### config.mk
export PLATFORM = ihp-sg13g2
export DESIGN_NAME = ifetch_unit
export DESIGN_NICKNAME = d
export VERILOG_FILES = /design/src/rtl/ifetch_unit.sv
export SDC_FILE = /design/constraint.sdc
export NUM_CORES = 1
export LEC_CHECK = 0
export BUFFER_PORTS_ARGS = -buffer_cell sg13g2_buf_2
export CAP_MARGIN = 0
export CORE_MARGIN = 22
export CORE_UTILIZATION = 36
export CTS_CLUSTER_DIAMETER = 120
export DETAILED_ROUTE_END_ITERATION = 10
export PLACE_DENSITY = 0.53
export SKIP_LAST_GASP = 1
export SYNTH_ARGS = -nofsm -noshare
export SYNTH_HDL_FRONTEND = slang
export SYNTH_SLANG_ARGS = --single-unit
export TNS_END_PERCENT = 30
### constraint.sdc
create_clock -name clk_in -period 7.3 [get_ports clk_in]
set_input_delay 0.73 -clock clk_in [delete_from_list [all_inputs] [get_ports clk_in]]
set_output_delay 0.73 -clock clk_in [all_outputs]
set_load 0.005 [all_outputs]
### src/rtl/ifetch_unit.sv
// Instruction fetch stage: direct-mapped one-instruction-per-entry cache in front of a
// byte-wide memory read port. Hits answer in one cycle; misses are filled byte by byte.
module ifetch_unit #(
  parameter int ICACHE_IDX_WIDTH = 4
) (
  input  logic        clk_in,
  input  logic        rst_in,
  input  logic        rdy_in,
  input  logic        clear,
  input  logic        if_enable,
  input  logic [31:0] if_addr,
  output logic        inst_ready,
  output logic        is_c,
  output logic [31:0] inst_val,
  output logic        ic_mem_req,
  output logic [31:0] ic_mem_addr,
  input  logic        ic_mem_valid,
  input  logic [7:0]  ic_mem_data
);

  localparam int ENTRIES = 1 << ICACHE_IDX_WIDTH;
  localparam int TAG_W   = 31 - ICACHE_IDX_WIDTH;

  typedef enum logic {S_IDLE, S_FILL} state_t;

  state_t                      state_q, state_d;
  logic [1:0]                  cnt_q, cnt_d;
  logic [30:0]                 miss_hw_q, miss_hw_d;
  logic [31:0]                 mem_addr_q, mem_addr_d;
  logic                        req_q, req_d;
  logic [23:0]                 buf_q, buf_d;
  logic                        ready_q, ready_d;
  logic [31:0]                 inst_q, inst_d;
  logic                        is_c_q, is_c_d;
  logic [ENTRIES-1:0]          valid_q, valid_d;

  logic [TAG_W-1:0]            tag_q  [ENTRIES];
  logic [31:0]                 data_q [ENTRIES];
  logic                        c_q    [ENTRIES];

  logic [ICACHE_IDX_WIDTH-1:0] req_idx, fill_idx;
  logic [TAG_W-1:0]            req_tag, fill_tag;
  logic                        hit;
  logic                        fill_done;
  logic                        wr_en;
  logic [31:0]                 wr_data;
  logic                        wr_c;
  logic                        unused_if_bit0;

  // Requests are halfword aligned, so bit 0 never takes part in the lookup.
  assign unused_if_bit0 = if_addr[0];

  assign req_idx  = if_addr[ICACHE_IDX_WIDTH:1];
  assign req_tag  = if_addr[31:ICACHE_IDX_WIDTH+1];
  assign fill_idx = miss_hw_q[ICACHE_IDX_WIDTH-1:0];
  assign fill_tag = miss_hw_q[30:ICACHE_IDX_WIDTH];
  assign hit      = valid_q[req_idx] && (tag_q[req_idx] == req_tag);

  always_comb begin
    state_d    = state_q;
    cnt_d      = cnt_q;
    miss_hw_d  = miss_hw_q;
    mem_addr_d = mem_addr_q;
    req_d      = req_q;
    buf_d      = buf_q;
    ready_d    = 1'b0;
    inst_d     = inst_q;
    is_c_d     = is_c_q;
    valid_d    = valid_q;
    fill_done  = 1'b0;
    wr_en      = 1'b0;
    wr_data    = 32'h0;
    wr_c       = 1'b0;

    if (!rdy_in) begin
      ready_d = 1'b0;
    end else if (clear) begin
      // Abandon any partial fill; whatever is already in the cache stays.
      req_d   = 1'b0;
      state_d = S_IDLE;
    end else begin
      case (state_q)
        S_IDLE: begin
          if (if_enable) begin
            if (hit) begin
              ready_d = 1'b1;
              inst_d  = data_q[req_idx];
              is_c_d  = c_q[req_idx];
            end else begin
              miss_hw_d  = if_addr[31:1];
              mem_addr_d = if_addr;
              cnt_d      = 2'd0;
              req_d      = 1'b1;
              state_d    = S_FILL;
            end
          end
        end
        S_FILL: begin
          if (ic_mem_valid) begin
            mem_addr_d = mem_addr_q + 32'd1;
            cnt_d      = cnt_q + 2'd1;
            case (cnt_q)
              2'd0: buf_d[7:0] = ic_mem_data;
              2'd1: begin
                // Low two bits of the first byte decide between 16- and 32-bit encodings.
                if (buf_q[1:0] != 2'b11) begin
                  fill_done = 1'b1;
                  wr_data   = {16'h0, ic_mem_data, buf_q[7:0]};
                  wr_c      = 1'b1;
                end else begin
                  buf_d[15:8] = ic_mem_data;
                end
              end
              2'd2: buf_d[23:16] = ic_mem_data;
              default: begin
                fill_done = 1'b1;
                wr_data   = {ic_mem_data, buf_q};
                wr_c      = 1'b0;
              end
            endcase
            if (fill_done) begin
              wr_en             = 1'b1;
              valid_d[fill_idx] = 1'b1;
              req_d             = 1'b0;
              state_d           = S_IDLE;
            end
          end
        end
        default: state_d = S_IDLE;
      endcase
    end
  end

  always_ff @(posedge clk_in or posedge rst_in) begin
    if (rst_in) begin
      state_q    <= S_IDLE;
      cnt_q      <= 2'd0;
      miss_hw_q  <= 31'h0;
      mem_addr_q <= 32'h0;
      req_q      <= 1'b0;
      buf_q      <= 24'h0;
      ready_q    <= 1'b0;
      inst_q     <= 32'h0;
      is_c_q     <= 1'b0;
      valid_q    <= '0;
    end else begin
      state_q    <= state_d;
      cnt_q      <= cnt_d;
      miss_hw_q  <= miss_hw_d;
      mem_addr_q <= mem_addr_d;
      req_q      <= req_d;
      buf_q      <= buf_d;
      ready_q    <= ready_d;
      inst_q     <= inst_d;
      is_c_q     <= is_c_d;
      valid_q    <= valid_d;
    end
  end

  // Entry payload needs no reset: the valid bits alone qualify it.
  always_ff @(posedge clk_in) begin
    if (wr_en) begin
      tag_q[fill_idx]  <= fill_tag;
      data_q[fill_idx] <= wr_data;
      c_q[fill_idx]    <= wr_c;
    end
  end

  assign inst_ready  = ready_q;
  assign is_c        = is_c_q;
  assign inst_val    = inst_q;
  assign ic_mem_req  = req_q;
  assign ic_mem_addr = mem_addr_q;

endmodule

==> key figures, run 1 <==
Logic synthesis
  – Library cell occupying the most area in the post-synthesis netlist: sg13g2_dfrbpq_1
  – Number of cells produced by synthesis: 3883
  – Post-synthesis instance area: 93000 sq um
  – Mean area per synthesized cell: 24.0 sq um
  – Synthesis-stage register bit count: 1101
  – Count of cell types in the netlist: 37
  – Biggest area contributors in the synthesized netlist: sg13g2_dfrbpq_1 (58%), sg13g2_mux2_1 (13%), sg13g2_mux4_1 (11%)
  – Sequential cell area fraction in the yosys report: 58.0%
  – Count of synthesis-stage warnings from yosys: 1
  – Fraction of post-synthesis cell area in the top cell type by area: 58.0%

Min path
  – Worst min-delay path class: reg -> reg

Final layout
  – Final layout net count: 5221
  – Antenna fix cells: 0
  – Most common cell after layout, fill and taps aside: sg13g2_dfrbpq_1
  – Most frequent cells in the layout: sg13g2_dfrbpq_1 (1101), sg13g2_tiehi (960), sg13g2_mux2_1 (663)
  – Number of non-filler instances in the completed layout: 5185
  – Number of inserted filler cells in the final layout: 14.9k
  – Combined area of the multi-input logic cells: 34000 sq um
  – Fraction of final layout cells sized beyond drive strength 1: 6.19%
  – Layout overhead on the synthesized area: 16.9%
  – Sequential cell area: 53900 sq um

Pwr
  – PwrDens: 147 nW/um^2
  – Internal power: 13.1 mW
  – Gate power share: 7.2%
  – VDD IR-drop max: 2970 uV
  – NetSw: 2.82 mW
  – Sw Share: 17.7%
  – Power share of the clock group: 36.9%
  – Standby leakage power: 9960 nW
  – Sequential share of power: 55.9%

Timing
  – Final period utilization: 65.0%
  – Time the worst path needs with I/O delays and setup: 4750 ps
  – Setup clock skew after layout: 24.9 ps
  – Sum Neg Setup Slack: 0 ps
  – Number of max-fanout violations in the final report: 1
  – Number of endpoints with negative hold slack in the final report: 0
  – Final count of negative-setup-slack endpoints: 0
  – Highest achievable clock rate: 211 MHz
  – Transition time at the pin with the least slew margin: 1470 ps
  – Tightest slew margin relative to the limit: 41.4%
  – Final Slew Violations: 0
  – Hold Worst Slack: 278 ps
  – Unrepaired setup endpoints after global routing: false

GRT
  – Number of antenna violations at the first check in global routing: 1
  – Total grt overflow: 0
  – First-pass GRT wire length: 279000 microns
  – Vias in the first global route: 34.0k
  – Maximum number of pins on one net before global-route repair: 17
  – Total track usage: 8.07%

Routing
  – Routed length on Metal3: 91600 microns
  – Detailed Route WL: 192000 microns
  – Residual antenna-violating net count after detailed routing: 0
  – Initial DRC count: 1141
  – Routed Metal2 length: 99500 microns
  – Via total after detailed routing: 31.7k
  – Per-cell routed wire length: 37.1 microns
  – DR vias/cell: 6.10
  – DRC: 0
  – Number of search-and-repair iterations in the first detailed-routing pass: 4
  – Total length of routed Metal4 wires: 1180 microns

Clock tree
  – TritonCTS clock tree: built
  – Number of buffers inserted to repair setup after CTS: 0
  – Clock latency on the worst-skew pair: 430 ps
  – Max clock buf depth: 4
  – Number of buffers inserted during clock tree synthesis: 187
  – Count of hold buffers inserted by post-cts repair: 0
  – TritonCTS Sinks: 1101
  – CTS H-Tree Depth: 5
  – Root buffer cell: sg13g2_buf_16
  – Post-cts repair resize count: 0
  – Clock edge transition at the registers on the reported setup and hold paths: 20 ps

Floorplan
  – Core area: 257000 sq um
  – Well-Tap Cells: 0
  – Chip Height: 552 microns
  – Ports: 113
  – Initial Utilization: 36.2%
  – Total number of placement rows: 134
  – Overall die width: 552 microns
  – Die area: 305000 sq um

Critical path
  – Required @ worst endpoint: 7600 ps
  – Critical Path Sink Type: flop
  – Worst Setup Start Kind: primary input
  – Family of cells with the greatest summed delay on the critical path: buffers and inverters
  – CP max stage cell: sg13g2_nor2b_2
  – CP Cell Sequence: buf_2 > buf_1 > buf_1 > buf_1 > mux4_1 > mux2_1 > mux2_1 > xnor2_1 > nand4_1 > nor4_2 > nand4_1 > nor2b_2 > buf_1 > buf_1 > mux2_1
  – Maximum fanout along the worst path: 8
  – Slowest stage delay, CP: 570 ps
  – Crit Path Class: in -> reg
  – Worst path buffer plus inverter count: 6
  – Endpoint arrival time on the critical path: 5040 ps
  – Worst path most repeated cell: sg13g2_buf_1

Placement
  – Buffers on Ports: 112
  – Gpl congestion: 0.477
  – Placed instance count: 4986
  – Half-perimeter wire length of the detailed placement result: 144000 microns

Run status
  – Status: finished, violations left
  – Violations in the final reports: max-fanout violations

Flow run
  – Max Cap Violations: 0
==> per-layer routing <==
metal	global-route usage, %	vias up	part of all wire, %
Metal4	0.00815	0	0.61
Metal3	14.1	204	48
Metal2	18.6	14900	52
Metal5	0	-	0
Metal1	-	16600	-
==> synthesized netlist by cell type <==
library cell / n
sg13g2_dfrbpq_1: 1101
sg13g2_mux2_1: 663
sg13g2_nand2_1: 517
sg13g2_o21ai_1: 488
sg13g2_mux4_1: 270
sg13g2_buf_1: 224
sg13g2_buf_2: 117
sg13g2_buf_4: 82
sg13g2_inv_1: 60
sg13g2_nand3_1: 41
sg13g2_nor2_1: 38
sg13g2_xnor2_1: 35
sg13g2_a21oi_1: 31
sg13g2_buf_8: 27
sg13g2_a221oi_1: 26
sg13g2_and2_1: 26
sg13g2_nand2b_1: 20
sg13g2_nand4_1: 19
sg13g2_nor3_1: 17
sg13g2_a22oi_1: 11
sg13g2_or2_1: 11
sg13g2_xor2_1: 11
sg13g2_and4_1: 8
sg13g2_a21o_1: 7
sg13g2_buf_16: 6
sg13g2_nor2b_1: 6
sg13g2_and3_1: 5
sg13g2_nor4_1: 4
sg13g2_and3_2: 3
sg13g2_inv_2: 2
sg13g2_a21oi_2: 1
sg13g2_nand2b_2: 1
sg13g2_nor2b_2: 1
sg13g2_nor4_2: 1
sg13g2_or3_1: 1
sg13g2_or4_1: 1
sg13g2_tiehi: 1
==> power groups by stage <==
stage                     combinational, mW  sequential [mW]  clock (mW)
after floorplan                       0.927             8.83           0
after global placement                 1.16             8.98           0
after detailed placement               1.16             8.98           0
after CTS                              1.16             8.92        5.92
after global routing                   1.28             8.95        6.15
final                                  1.16             8.91        5.89
==> sequential cells by signal, summed over array words and instances, names as in the netlist, 2 cells and up <==
register	count
c_q	16
inst_val	32
ic_mem_addr	32
cnt_q	2
miss_hw_q	31
buf_q	24
tag_q	432
valid_q	16
data_q	512
==> layout make-up <==
cell class / count / share of cell area [%]
clock buffers: 197 / 8.22
flip-flops and latches: 1101 / 49.6
inverters: 62 / 0.314
repair buffers: 600 / 4.20
clock inverters: 2 / 0.0117
multi-input cells: 2263 / 31.2
tie cells: 960 / 6.41
==> through the flow <==
step	utilization (%)	setup slack (ps)	cell area [sq um]	total power, mW
4_1_cts	42.3	2540	109000	16.0
3_3_place_gp	38.8	2050	99800	10.1
5_1_grt	42.3	2240	109000	16.4
6_report	42.3	2550	109000	16.0
3_5_place_dp	38.8	2010	99800	10.1
2_1_floorplan	-	3960	100000	9.76
==> kinds of logic after synthesis <==
family                 count (synthesis)  share of synthesized area, %
XOR/XNOR                              46                         0.718
buffers and inverters                518                          5.51
multiplexers                         933                          24.0
flip-flops                          1101                          58.0
AO/OA/AOI/OAI                        564                          5.71
other                                  1                       0.00780
AND/OR/NAND/NOR                      720                          6.09
==> worst register-to-register path: cells and delay by family (launching register included) <==
kind	cells	stage delay, ps
flip-flops	1	190
AND/OR/NAND/NOR	4	1380
XOR/XNOR	1	200
multiplexers	3	560
buffers and inverters	2	760
AO/OA/AOI/OAI	1	200
==> path summary, 6_finish.rpt <==
kind | startpoint | endpoint | slack [ps] | cells past startpoint
max | if_addr[3] | inst_val[22]$_DFFE_PP0P_ | 2550 | 15
min | data_q[9][11]$_DFFE_PP_ | data_q[9][11]$_DFFE_PP_ | 280 | 2
max reg2reg | tag_q[10][20]$_DFFE_PP_ | inst_val[22]$_DFFE_PP0P_ | 3870 | 11
min reg2reg | data_q[9][11]$_DFFE_PP_ | data_q[9][11]$_DFFE_PP_ | 280 | 2
max in group asynchronous | rst_in | inst_val[10]$_DFFE_PP0P_ | 5410 | 6
min in group asynchronous | rst_in | inst_val[3]$_DFFE_PP0P_ | 740 | 2
Power figures use the tool's default switching activity.
==> inputs of run 2 (changes only) <==
ABC_AREA = 1   (was default)
clock period = 4.52 ns   (was 7.3 ns; I/O delays follow)
==> run 2 against run 1 <==
The run still ends with max-fanout violations unresolved; die area is 1.4% higher; largest cell class unchanged; clock power is 61% higher; highest routed layer is now Metal5; clock skew is 5.2 ps lower.
==> key figures, run 2 <==
Run status
  – Status: finished, violations left
  – Violations in the final reports: max-fanout violations

Final layout
  – Layout overhead on the synthesized area: 19.7%
  – Max FFs per register: 512 (unchanged)
  – Number of inserted filler cells in the final layout: 16.0k (+7.5%)
  – Final layout net count: 7591 (+45%)
  – Fraction of final layout cells sized beyond drive strength 1: 4.79% (-1.4 points)
  – Registers with the most flip-flops: data_q (512), tag_q (432)
  – Most common cell after layout, fill and taps aside: sg13g2_o21ai_1
  – Register bank with the most flops: data_q
  – Antenna fix cells: 0 (unchanged)
  – Most frequent cells in the layout: sg13g2_o21ai_1 (1447), sg13g2_nand2_1 (1230), sg13g2_dfrbpq_1 (1101)

Timing
  – Time the worst path needs with I/O delays and setup: 3670 ps
  – Tightest slew margin relative to the limit: 64.3% (+23 points)
  – Final count of negative-setup-slack endpoints: 0 (unchanged)
  – Setup clock skew after layout: 19.7 ps (-5.22 ps)
  – Transition time at the pin with the least slew margin: 895 ps (-575 ps)
  – Final Slew Violations: 0 (unchanged)
  – Highest achievable clock rate: 272 MHz
  – Unrepaired setup endpoints after global routing: false
  – Number of max-fanout violations in the final report: 1 (unchanged)
  – Final period utilization: 81.3%
  – Number of endpoints with negative hold slack in the final report: 0 (unchanged)
  – Sum Neg Setup Slack: 0 ps (unchanged)

Critical path
  – Worst path most repeated cell: sg13g2_buf_1
  – Worst reg2reg endpoint: tag_q[8][17]$_DFFE_PP_
  – Endpoint arrival time on the critical path: 3970 ps (-1070 ps)
  – Worst Setup Start Kind: primary input
  – Maximum fanout along the worst path: 8 (unchanged)
  – Required @ worst endpoint: 4820 ps (-2780 ps)
  – Startpoint of the worst-slack reg-to-reg timing path: cnt_q[0]$_DFFE_PP0P_
  – Reg2Reg Setup Slack: 1200 ps (-2670 ps)
  – CP Cell Sequence: buf_2 > buf_1 > buf_1 > buf_1 > buf_1 > buf_1 > a21oi_1 > o21ai_1 > a22oi_1 > nand2_1 > nand2_1 > a21o_1 > nor4_1 > nand4_1 > nor4_1 > nand2b_1 > nor2b_1 > buf_8 > buf_1 > buf_1 > o21ai_1 > o21ai_1
  – Crit Path Class: in -> reg
  – Critical Path Start: if_addr[3]
  – Slowest stage delay, CP: 270 ps (-300 ps)
  – CP max stage cell: sg13g2_nor2b_1
  – Worst r2r path cells: 14 (+3)
  – Critical Path Sink Type: flop

Clock tree
  – Post-cts repair resize count: 0 (unchanged)
  – CTS H-Tree Depth: 5 (unchanged)
  – Max clock buf depth: 4 (unchanged)
  – Number of buffers inserted during clock tree synthesis: 187 (unchanged)
  – Clock latency on the worst-skew pair: 440 ps (about the same)
  – Number of buffers inserted to repair setup after CTS: 0 (unchanged)
  – TritonCTS Sinks: 1101 (unchanged)
  – Root buffer cell: sg13g2_buf_16
  – Count of hold buffers inserted by post-cts repair: 0 (unchanged)
  – TritonCTS clock tree: built
  – Clock edge transition at the registers on the reported setup and hold paths: 30 ps (about the same)

Routing
  – Residual antenna-violating net count after detailed routing: 0 (unchanged)
  – Initial DRC count: 1986 (+74%)
  – Via total after detailed routing: 44.1k (+39%)
  – Routed Metal2 length: 114000 microns (+15%)
  – Number of search-and-repair iterations in the first detailed-routing pass: 5 (+1)
  – Total length of routed Metal4 wires: 5210 microns (+340%)
  – Detailed Route WL: 223000 microns (+16%)
  – Per-cell routed wire length: 29.5 microns (-20%)
  – DR vias/cell: 5.83 (-4.5%)
  – Routed length on Metal3: 103000 microns (+13%)
  – DRC: 0 (unchanged)

Logic synthesis
  – Biggest area contributors in the synthesized netlist: sg13g2_dfrbpq_1 (57%), sg13g2_o21ai_1 (14%), sg13g2_nand2_1 (9.5%)
  – Mean area per synthesized cell: 15.7 sq um (-35%)
  – Xor and xnor area share after synthesis: 0.277% (-0.44 points)
  – Library cell occupying the most area in the post-synthesis netlist: sg13g2_dfrbpq_1
  – Number of cells produced by synthesis: 6033 (+55%)
  – Count of synthesis-stage warnings from yosys: 1 (unchanged)
  – Fraction of post-synthesis cell area in the top cell type by area: 57.1% (-0.87 points)
  – Sequential cell area fraction in the yosys report: 57.1% (-0.87 points)
  – Most instantiated cells after synthesis: sg13g2_o21ai_1 (1447), sg13g2_nand2_1 (1230), sg13g2_dfrbpq_1 (1101)
  – Synthesis-stage register bit count: 1101 (unchanged)
  – Count of cell types in the netlist: 28 (-24%)
  – Largest family of logic cells by synthesized area: compound AO/OA/AOI/OAI gates
  – Most frequent cell after synthesis: sg13g2_o21ai_1
  – Most common flop cell mapped by yosys: sg13g2_dfrbpq_1
  – Share of the synthesized area in compound gates (AO/OA/AOI/OAI): 19.1% (+13 points)
  – Post-synthesis instance area: 94500 sq um (+1.5%)
  – Portion of netlist area occupied by mux cells: 0.480% (-24 points)
  – Area share of and/or/nand/nor cells after synthesis: 15.9% (+9.9 points)

Min path
  – Critical hold path startpoint: if_addr[22]
  – Worst min-delay path class: in -> reg
  – Worst Hold Path EP: ic_mem_addr[22]$_DFFE_PP0P_
  – Worst hold path cell count: 3 (+1)

Pwr
  – VDD IR-drop max: 5990 uV (+100%)
  – Standby leakage power: 9770 nW (-1.9%)
  – Power, Total: 25.0 mW (+57%)
  – PwrDens: 221 nW/um^2 (+51%)

GRT
  – First-pass GRT wire length: 328000 microns (+18%)
  – Vias in the first global route: 44.5k (+31%)
  – Number of antenna violations at the first check in global routing: 2 (+1)
  – Total track usage: 9.08% (+1.0 points)
  – Total grt overflow: 0 (unchanged)
  – Maximum number of pins on one net before global-route repair: 17 (unchanged)

Floorplan
  – Initial Utilization: 36.2% (about the same)
  – Core area: 261000 sq um (+1.5%)
  – Total number of placement rows: 135 (+0.75%)
  – Ports: 113 (unchanged)
  – Well-Tap Cells: 0 (unchanged)
  – Chip Height: 556 microns (+0.70%)
  – Overall die width: 556 microns (+0.70%)
  – Die area: 309000 sq um (+1.4%)

Flow run
  – Max Cap Violations: 0 (unchanged)

Placement
  – Half-perimeter wire length of the detailed placement result: 170000 microns (+18%)
  – Gpl congestion: 0.482 (+1.1%)
  – Buffers on Ports: 112 (unchanged)
==> run 2: cell count changes after synthesis, moves of 255 or more <==
cell	before	now
sg13g2_a21oi_1	31	456
sg13g2_buf_1	224	479
sg13g2_inv_1	60	439
sg13g2_mux2_1	663	25
sg13g2_mux4_1	270	0
sg13g2_nand2_1	517	1230
sg13g2_nand3_1	41	301
sg13g2_o21ai_1	488	1447
==> run 2: metrics by stage <==
| stage | cells | instance area [sq um] | util [%] | worst slack (ps) | hold slack, ps |
|---|---|---|---|---|---|
| 2_1_floorplan | 6992 | 101000 | - | 1450 | 264 |
| 3_3_place_gp | 7356 | 104000 | 39.9 | 358 | 275 |
| 3_5_place_dp | 7356 | 104000 | 39.9 | 423 | 278 |
| 4_1_cts | 7555 | 113000 | 43.3 | 956 | 97.3 |
| 5_1_grt | 7555 | 113000 | 43.3 | 596 | 125 |
| 6_report | 7555 | 113000 | 43.3 | 846 | 234 |
==> run 2: layout make-up <==
type                    count  area, sq um  area share (%)
flip-flops and latches   1101        53900            47.7
multi-input cells        3935        33900            29.9
repair buffers            921         6980            6.18
clock inverters             2         12.7          0.0112
clock buffers             197         8940            7.90
inverters                 439         2390            2.11
tie cells                 960         6970            6.16
==> run 2: cells by family (layout without fill, tap and decap cells) <==
group,Yosys count,in the layout
compound gates,1972,1972
simple gates,1920,1920
flops,1101,1101
buf+inv,996,1559
mux,25,25
xor+xnor,18,18
other cells,1,960
==> run 2: per-layer routing <==
metal | GRT usage, % | vias up | part of all wire, %
Metal5 | 0 | - | 0.028
Metal4 | 0.115 | 6 | 2.3
Metal3 | 15.5 | 684 | 46
Metal2 | 21.3 | 20500 | 51
Metal1 | - | 22900 | -
==> run 2: worst max path at each step <==
stage	slack [ps]	cells after the start	endpoint
3_3_place_gp	360	22	inst_val[1]$_DFFE_PP0P_
5_1_grt	600	22	inst_val[1]$_DFFE_PP0P_
2_1_floorplan	1450	1	buf_q[0]$_DFFE_PP0P_
4_1_cts	960	22	inst_val[24]$_DFFE_PP0P_
6_report	850	22	inst_val[1]$_DFFE_PP0P_
3_5_place_dp	420	22	inst_val[0]$_DFFE_PP0P_
==> run 2: power by group <==
part           internal [mW]  switching (mW)  total (mW)
clock network           6.34            3.14        9.49
logic                  0.459            1.13        1.59
registers               13.7           0.195        13.9
==> run 2: critical path: cells and delay by family <==
kind	cells	cell delay, ps
buffers and inverters	9	1630
and+or+nand+nor	7	1350
AOI/OAI and AO/OA	6	530
==> inputs of run 3 (changes only) <==
clock period = 3.7 ns   (was 4.52 ns; I/O delays follow)
==> run 3 against run 2 <==
The flow still finishes with violations (max-fanout violations); worst hold slack got worse by 74 ps; combinational power is 24% higher; sequential share of layout area fell by 0.20 points; clock-buffer cell count stayed put; die area is the same; final area grew 0.43%; core utilization rose by 0.18 points; clock power grew 22%; flip-flop and latch count unchanged; wire length rose by 0.51%; largest cell class unchanged; largest power group unchanged.
==> key figures, run 3 (synthesized netlist as in run 2, its figures left out) <==
Timing
  – Number of max-fanout violations in the final report: 1 (unchanged)
  – Final Slew Violations: 0 (unchanged)
  – Number of endpoints with negative hold slack in the final report: 0 (unchanged)
  – Highest achievable clock rate: 313 MHz
  – Tightest slew margin relative to the limit: 67.2% (+2.8 points)
  – Transition time at the pin with the least slew margin: 823 ps (-71.5 ps)
  – Sum Neg Setup Slack: 0 ps (unchanged)
  – Unrepaired setup endpoints after global routing: false
  – Final period utilization: 86.4%
  – Time the worst path needs with I/O delays and setup: 3200 ps
  – Final count of negative-setup-slack endpoints: 0 (unchanged)
  – Setup clock skew after layout: 18.9 ps (-0.794 ps)

Pwr
  – Sw Share: 17.9% (+0.050 points)
  – PwrDens: 269 nW/um^2 (+22%)
  – Gate power share: 6.5% (about the same)
  – NetSw: 5.48 mW (+23%)
  – VDD IR-drop max: 22300 uV (+270%)
  – Power, Total: 30.6 mW (+22%)
  – Internal power: 25.1 mW (+22%)
  – Power share of the clock group: 37.9% (about the same)
  – Sequential share of power: 55.6% (about the same)
  – Standby leakage power: 9750 nW (-0.14%)

Final layout
  – Most common cell after layout, fill and taps aside: sg13g2_o21ai_1
  – Register bank with the most flops: data_q
  – Fraction of final layout cells sized beyond drive strength 1: 5.19% (+0.40 points)
  – Final layout net count: 7632 (+0.54%)
  – Most frequent cells in the layout: sg13g2_o21ai_1 (1447), sg13g2_nand2_1 (1230), sg13g2_dfrbpq_1 (1101)
  – Fraction of the core area covered by cells at the end of the flow: 43.5% (+0.18 points)
  – Layout overhead on the synthesized area: 20.2%
  – Registers with the most flip-flops: data_q (512), tag_q (432)
  – Max FFs per register: 512 (unchanged)
  – Antenna fix cells: 0 (unchanged)

Critical path
  – Maximum fanout along the worst path: 8 (unchanged)
  – Slowest stage delay, CP: 380 ps (+110 ps)
  – Critical Path Sink Type: flop
  – CP Cell Sequence: buf_2 > inv_1 > buf_1 > buf_1 > a21oi_1 > o21ai_1 > nand3b_1 > nand3_1 > a21oi_1 > nand3b_1 > nor4_1 > nand4_1 > nor4_1 > nand2b_1 > nand2b_1 > nand2b_1 > buf_2 > buf_2 > buf_1 > buf_1 > a21o_1
  – Required @ worst endpoint: 4010 ps (-810 ps)
  – Worst path buffer plus inverter count: 8 (-1)
  – Worst path most repeated cell: sg13g2_buf_1
  – Crit Path Class: in -> reg
  – Worst Setup Start Kind: primary input
  – CP max stage cell: sg13g2_nor4_1
  – Family of cells with the greatest summed delay on the critical path: simple AND/OR/NAND/NOR gates
  – Endpoint arrival time on the critical path: 3500 ps (-470 ps)

Routing
  – DRC: 0 (unchanged)
  – DR vias/cell: 5.82 (-0.12%)
  – Residual antenna-violating net count after detailed routing: 0 (unchanged)
  – Number of search-and-repair iterations in the first detailed-routing pass: 5 (unchanged)
  – Detailed Route WL: 224000 microns (+0.51%)
  – Per-cell routed wire length: 29.5 microns (about the same)
  – Initial DRC count: 1963 (-1.2%)
  – Via total after detailed routing: 44.2k (+0.42%)

Run status
  – Violations in the final reports: max-fanout violations
  – Status: finished, violations left

Clock tree
  – Post-cts repair resize count: 0 (unchanged)
  – Number of buffers inserted to repair setup after CTS: 0 (unchanged)
  – Max clock buf depth: 4 (unchanged)
  – Count of hold buffers inserted by post-cts repair: 0 (unchanged)
  – TritonCTS clock tree: built
  – Clock latency on the worst-skew pair: 430 ps (about the same)
  – TritonCTS Sinks: 1101 (unchanged)
  – Clock edge transition at the registers on the reported setup and hold paths: 20 ps (about the same)
  – Number of buffers inserted during clock tree synthesis: 187 (unchanged)
  – CTS H-Tree Depth: 5 (unchanged)
  – Root buffer cell: sg13g2_buf_16

Floorplan
  – Die area: 309000 sq um (unchanged)
  – Chip Height: 556 microns (unchanged)
  – Initial Utilization: 36.2% (unchanged)
  – Well-Tap Cells: 0 (unchanged)
  – Ports: 113 (unchanged)
  – Total number of placement rows: 135 (unchanged)
  – Overall die width: 556 microns (unchanged)
  – Core area: 261000 sq um (unchanged)

Placement
  – Buffers on Ports: 112 (unchanged)
  – Gpl congestion: 0.478 (-0.89%)
  – Half-perimeter wire length of the detailed placement result: 171000 microns (+0.94%)

GRT
  – Total track usage: 9.17% (+0.086 points)
  – Number of antenna violations at the first check in global routing: 1 (-1)
  – Vias in the first global route: 45.0k (+1.2%)
  – Maximum number of pins on one net before global-route repair: 17 (unchanged)
  – First-pass GRT wire length: 332000 microns (+1.1%)
  – Total grt overflow: 0 (unchanged)

Min path
  – Worst min-delay path class: in -> reg

Flow run
  – Max Cap Violations: 0 (unchanged)
[run 3: layout make-up]
cell class              count  area (sq um)
clock inverters             2          12.7
repair buffers            962          7470
fillers                 16000        148000
inverters                 439          2390
flip-flops and latches   1101         53900
tie cells                 960          6970
multi-input cells        3935         33900
clock buffers             197          8940
[run 3: path summary, 6_finish.rpt]
path                                            start                          end  slack (ps)  depth (start not counted)
min                                       if_addr[22]  ic_mem_addr[22]$_DFFE_PP0P_         160                          3
max                                        if_addr[1]   ic_mem_addr[5]$_DFFE_PP0P_         500                         21
min in group asynchronous                      rst_in     miss_hw_q[6]$_DFFE_PP0P_         490                          2
max reg2reg                ic_mem_addr[0]$_DFFE_PP0P_  ic_mem_addr[30]$_DFFE_PP0P_         680                         16
min reg2reg                    data_q[8][0]$_DFFE_PP_       data_q[8][0]$_DFFE_PP_         280                          2
max in group asynchronous                      rst_in     inst_val[28]$_DFFE_PP0P_        2370                          5
[run 3: worst register-to-register path, delay by kind of cell (launching register included)]
family	cells	stage delay, ps
simple gates	16	2680
flops	1	240
[run 3: per-layer routing]
metal / wire length, microns / global-route usage (%) / vias up
Metal5: 2 / 0 / -
Metal4: 5110 / 0.170 / 2
Metal3: 104000 / 15.7 / 637
Metal2: 114000 / 21.3 / 20600
Metal1: - / - / 23000
[run 3: power groups by stage]
stage / clock network, mW / registers, mW / logic, mW
after floorplan: 0 / 17.0 / 1.25
after global placement: 0 / 17.1 / 1.95
after detailed placement: 0 / 17.1 / 1.97
after CTS: 11.7 / 17.0 / 1.98
after global routing: 12.1 / 17.0 / 2.23
final: 11.6 / 17.0 / 1.97
[run 3: metrics by stage]
stage	std cells	hold slack [ps]	setup slack [ps]	area, sq um
final	7596	160	503	114000
after global routing	7596	17.0	300	114000
after CTS	7596	21.8	548	114000
after detailed placement	7397	279	11.1	105000
after global placement	7396	274	54.6	105000
after floorplan	6992	264	716	101000
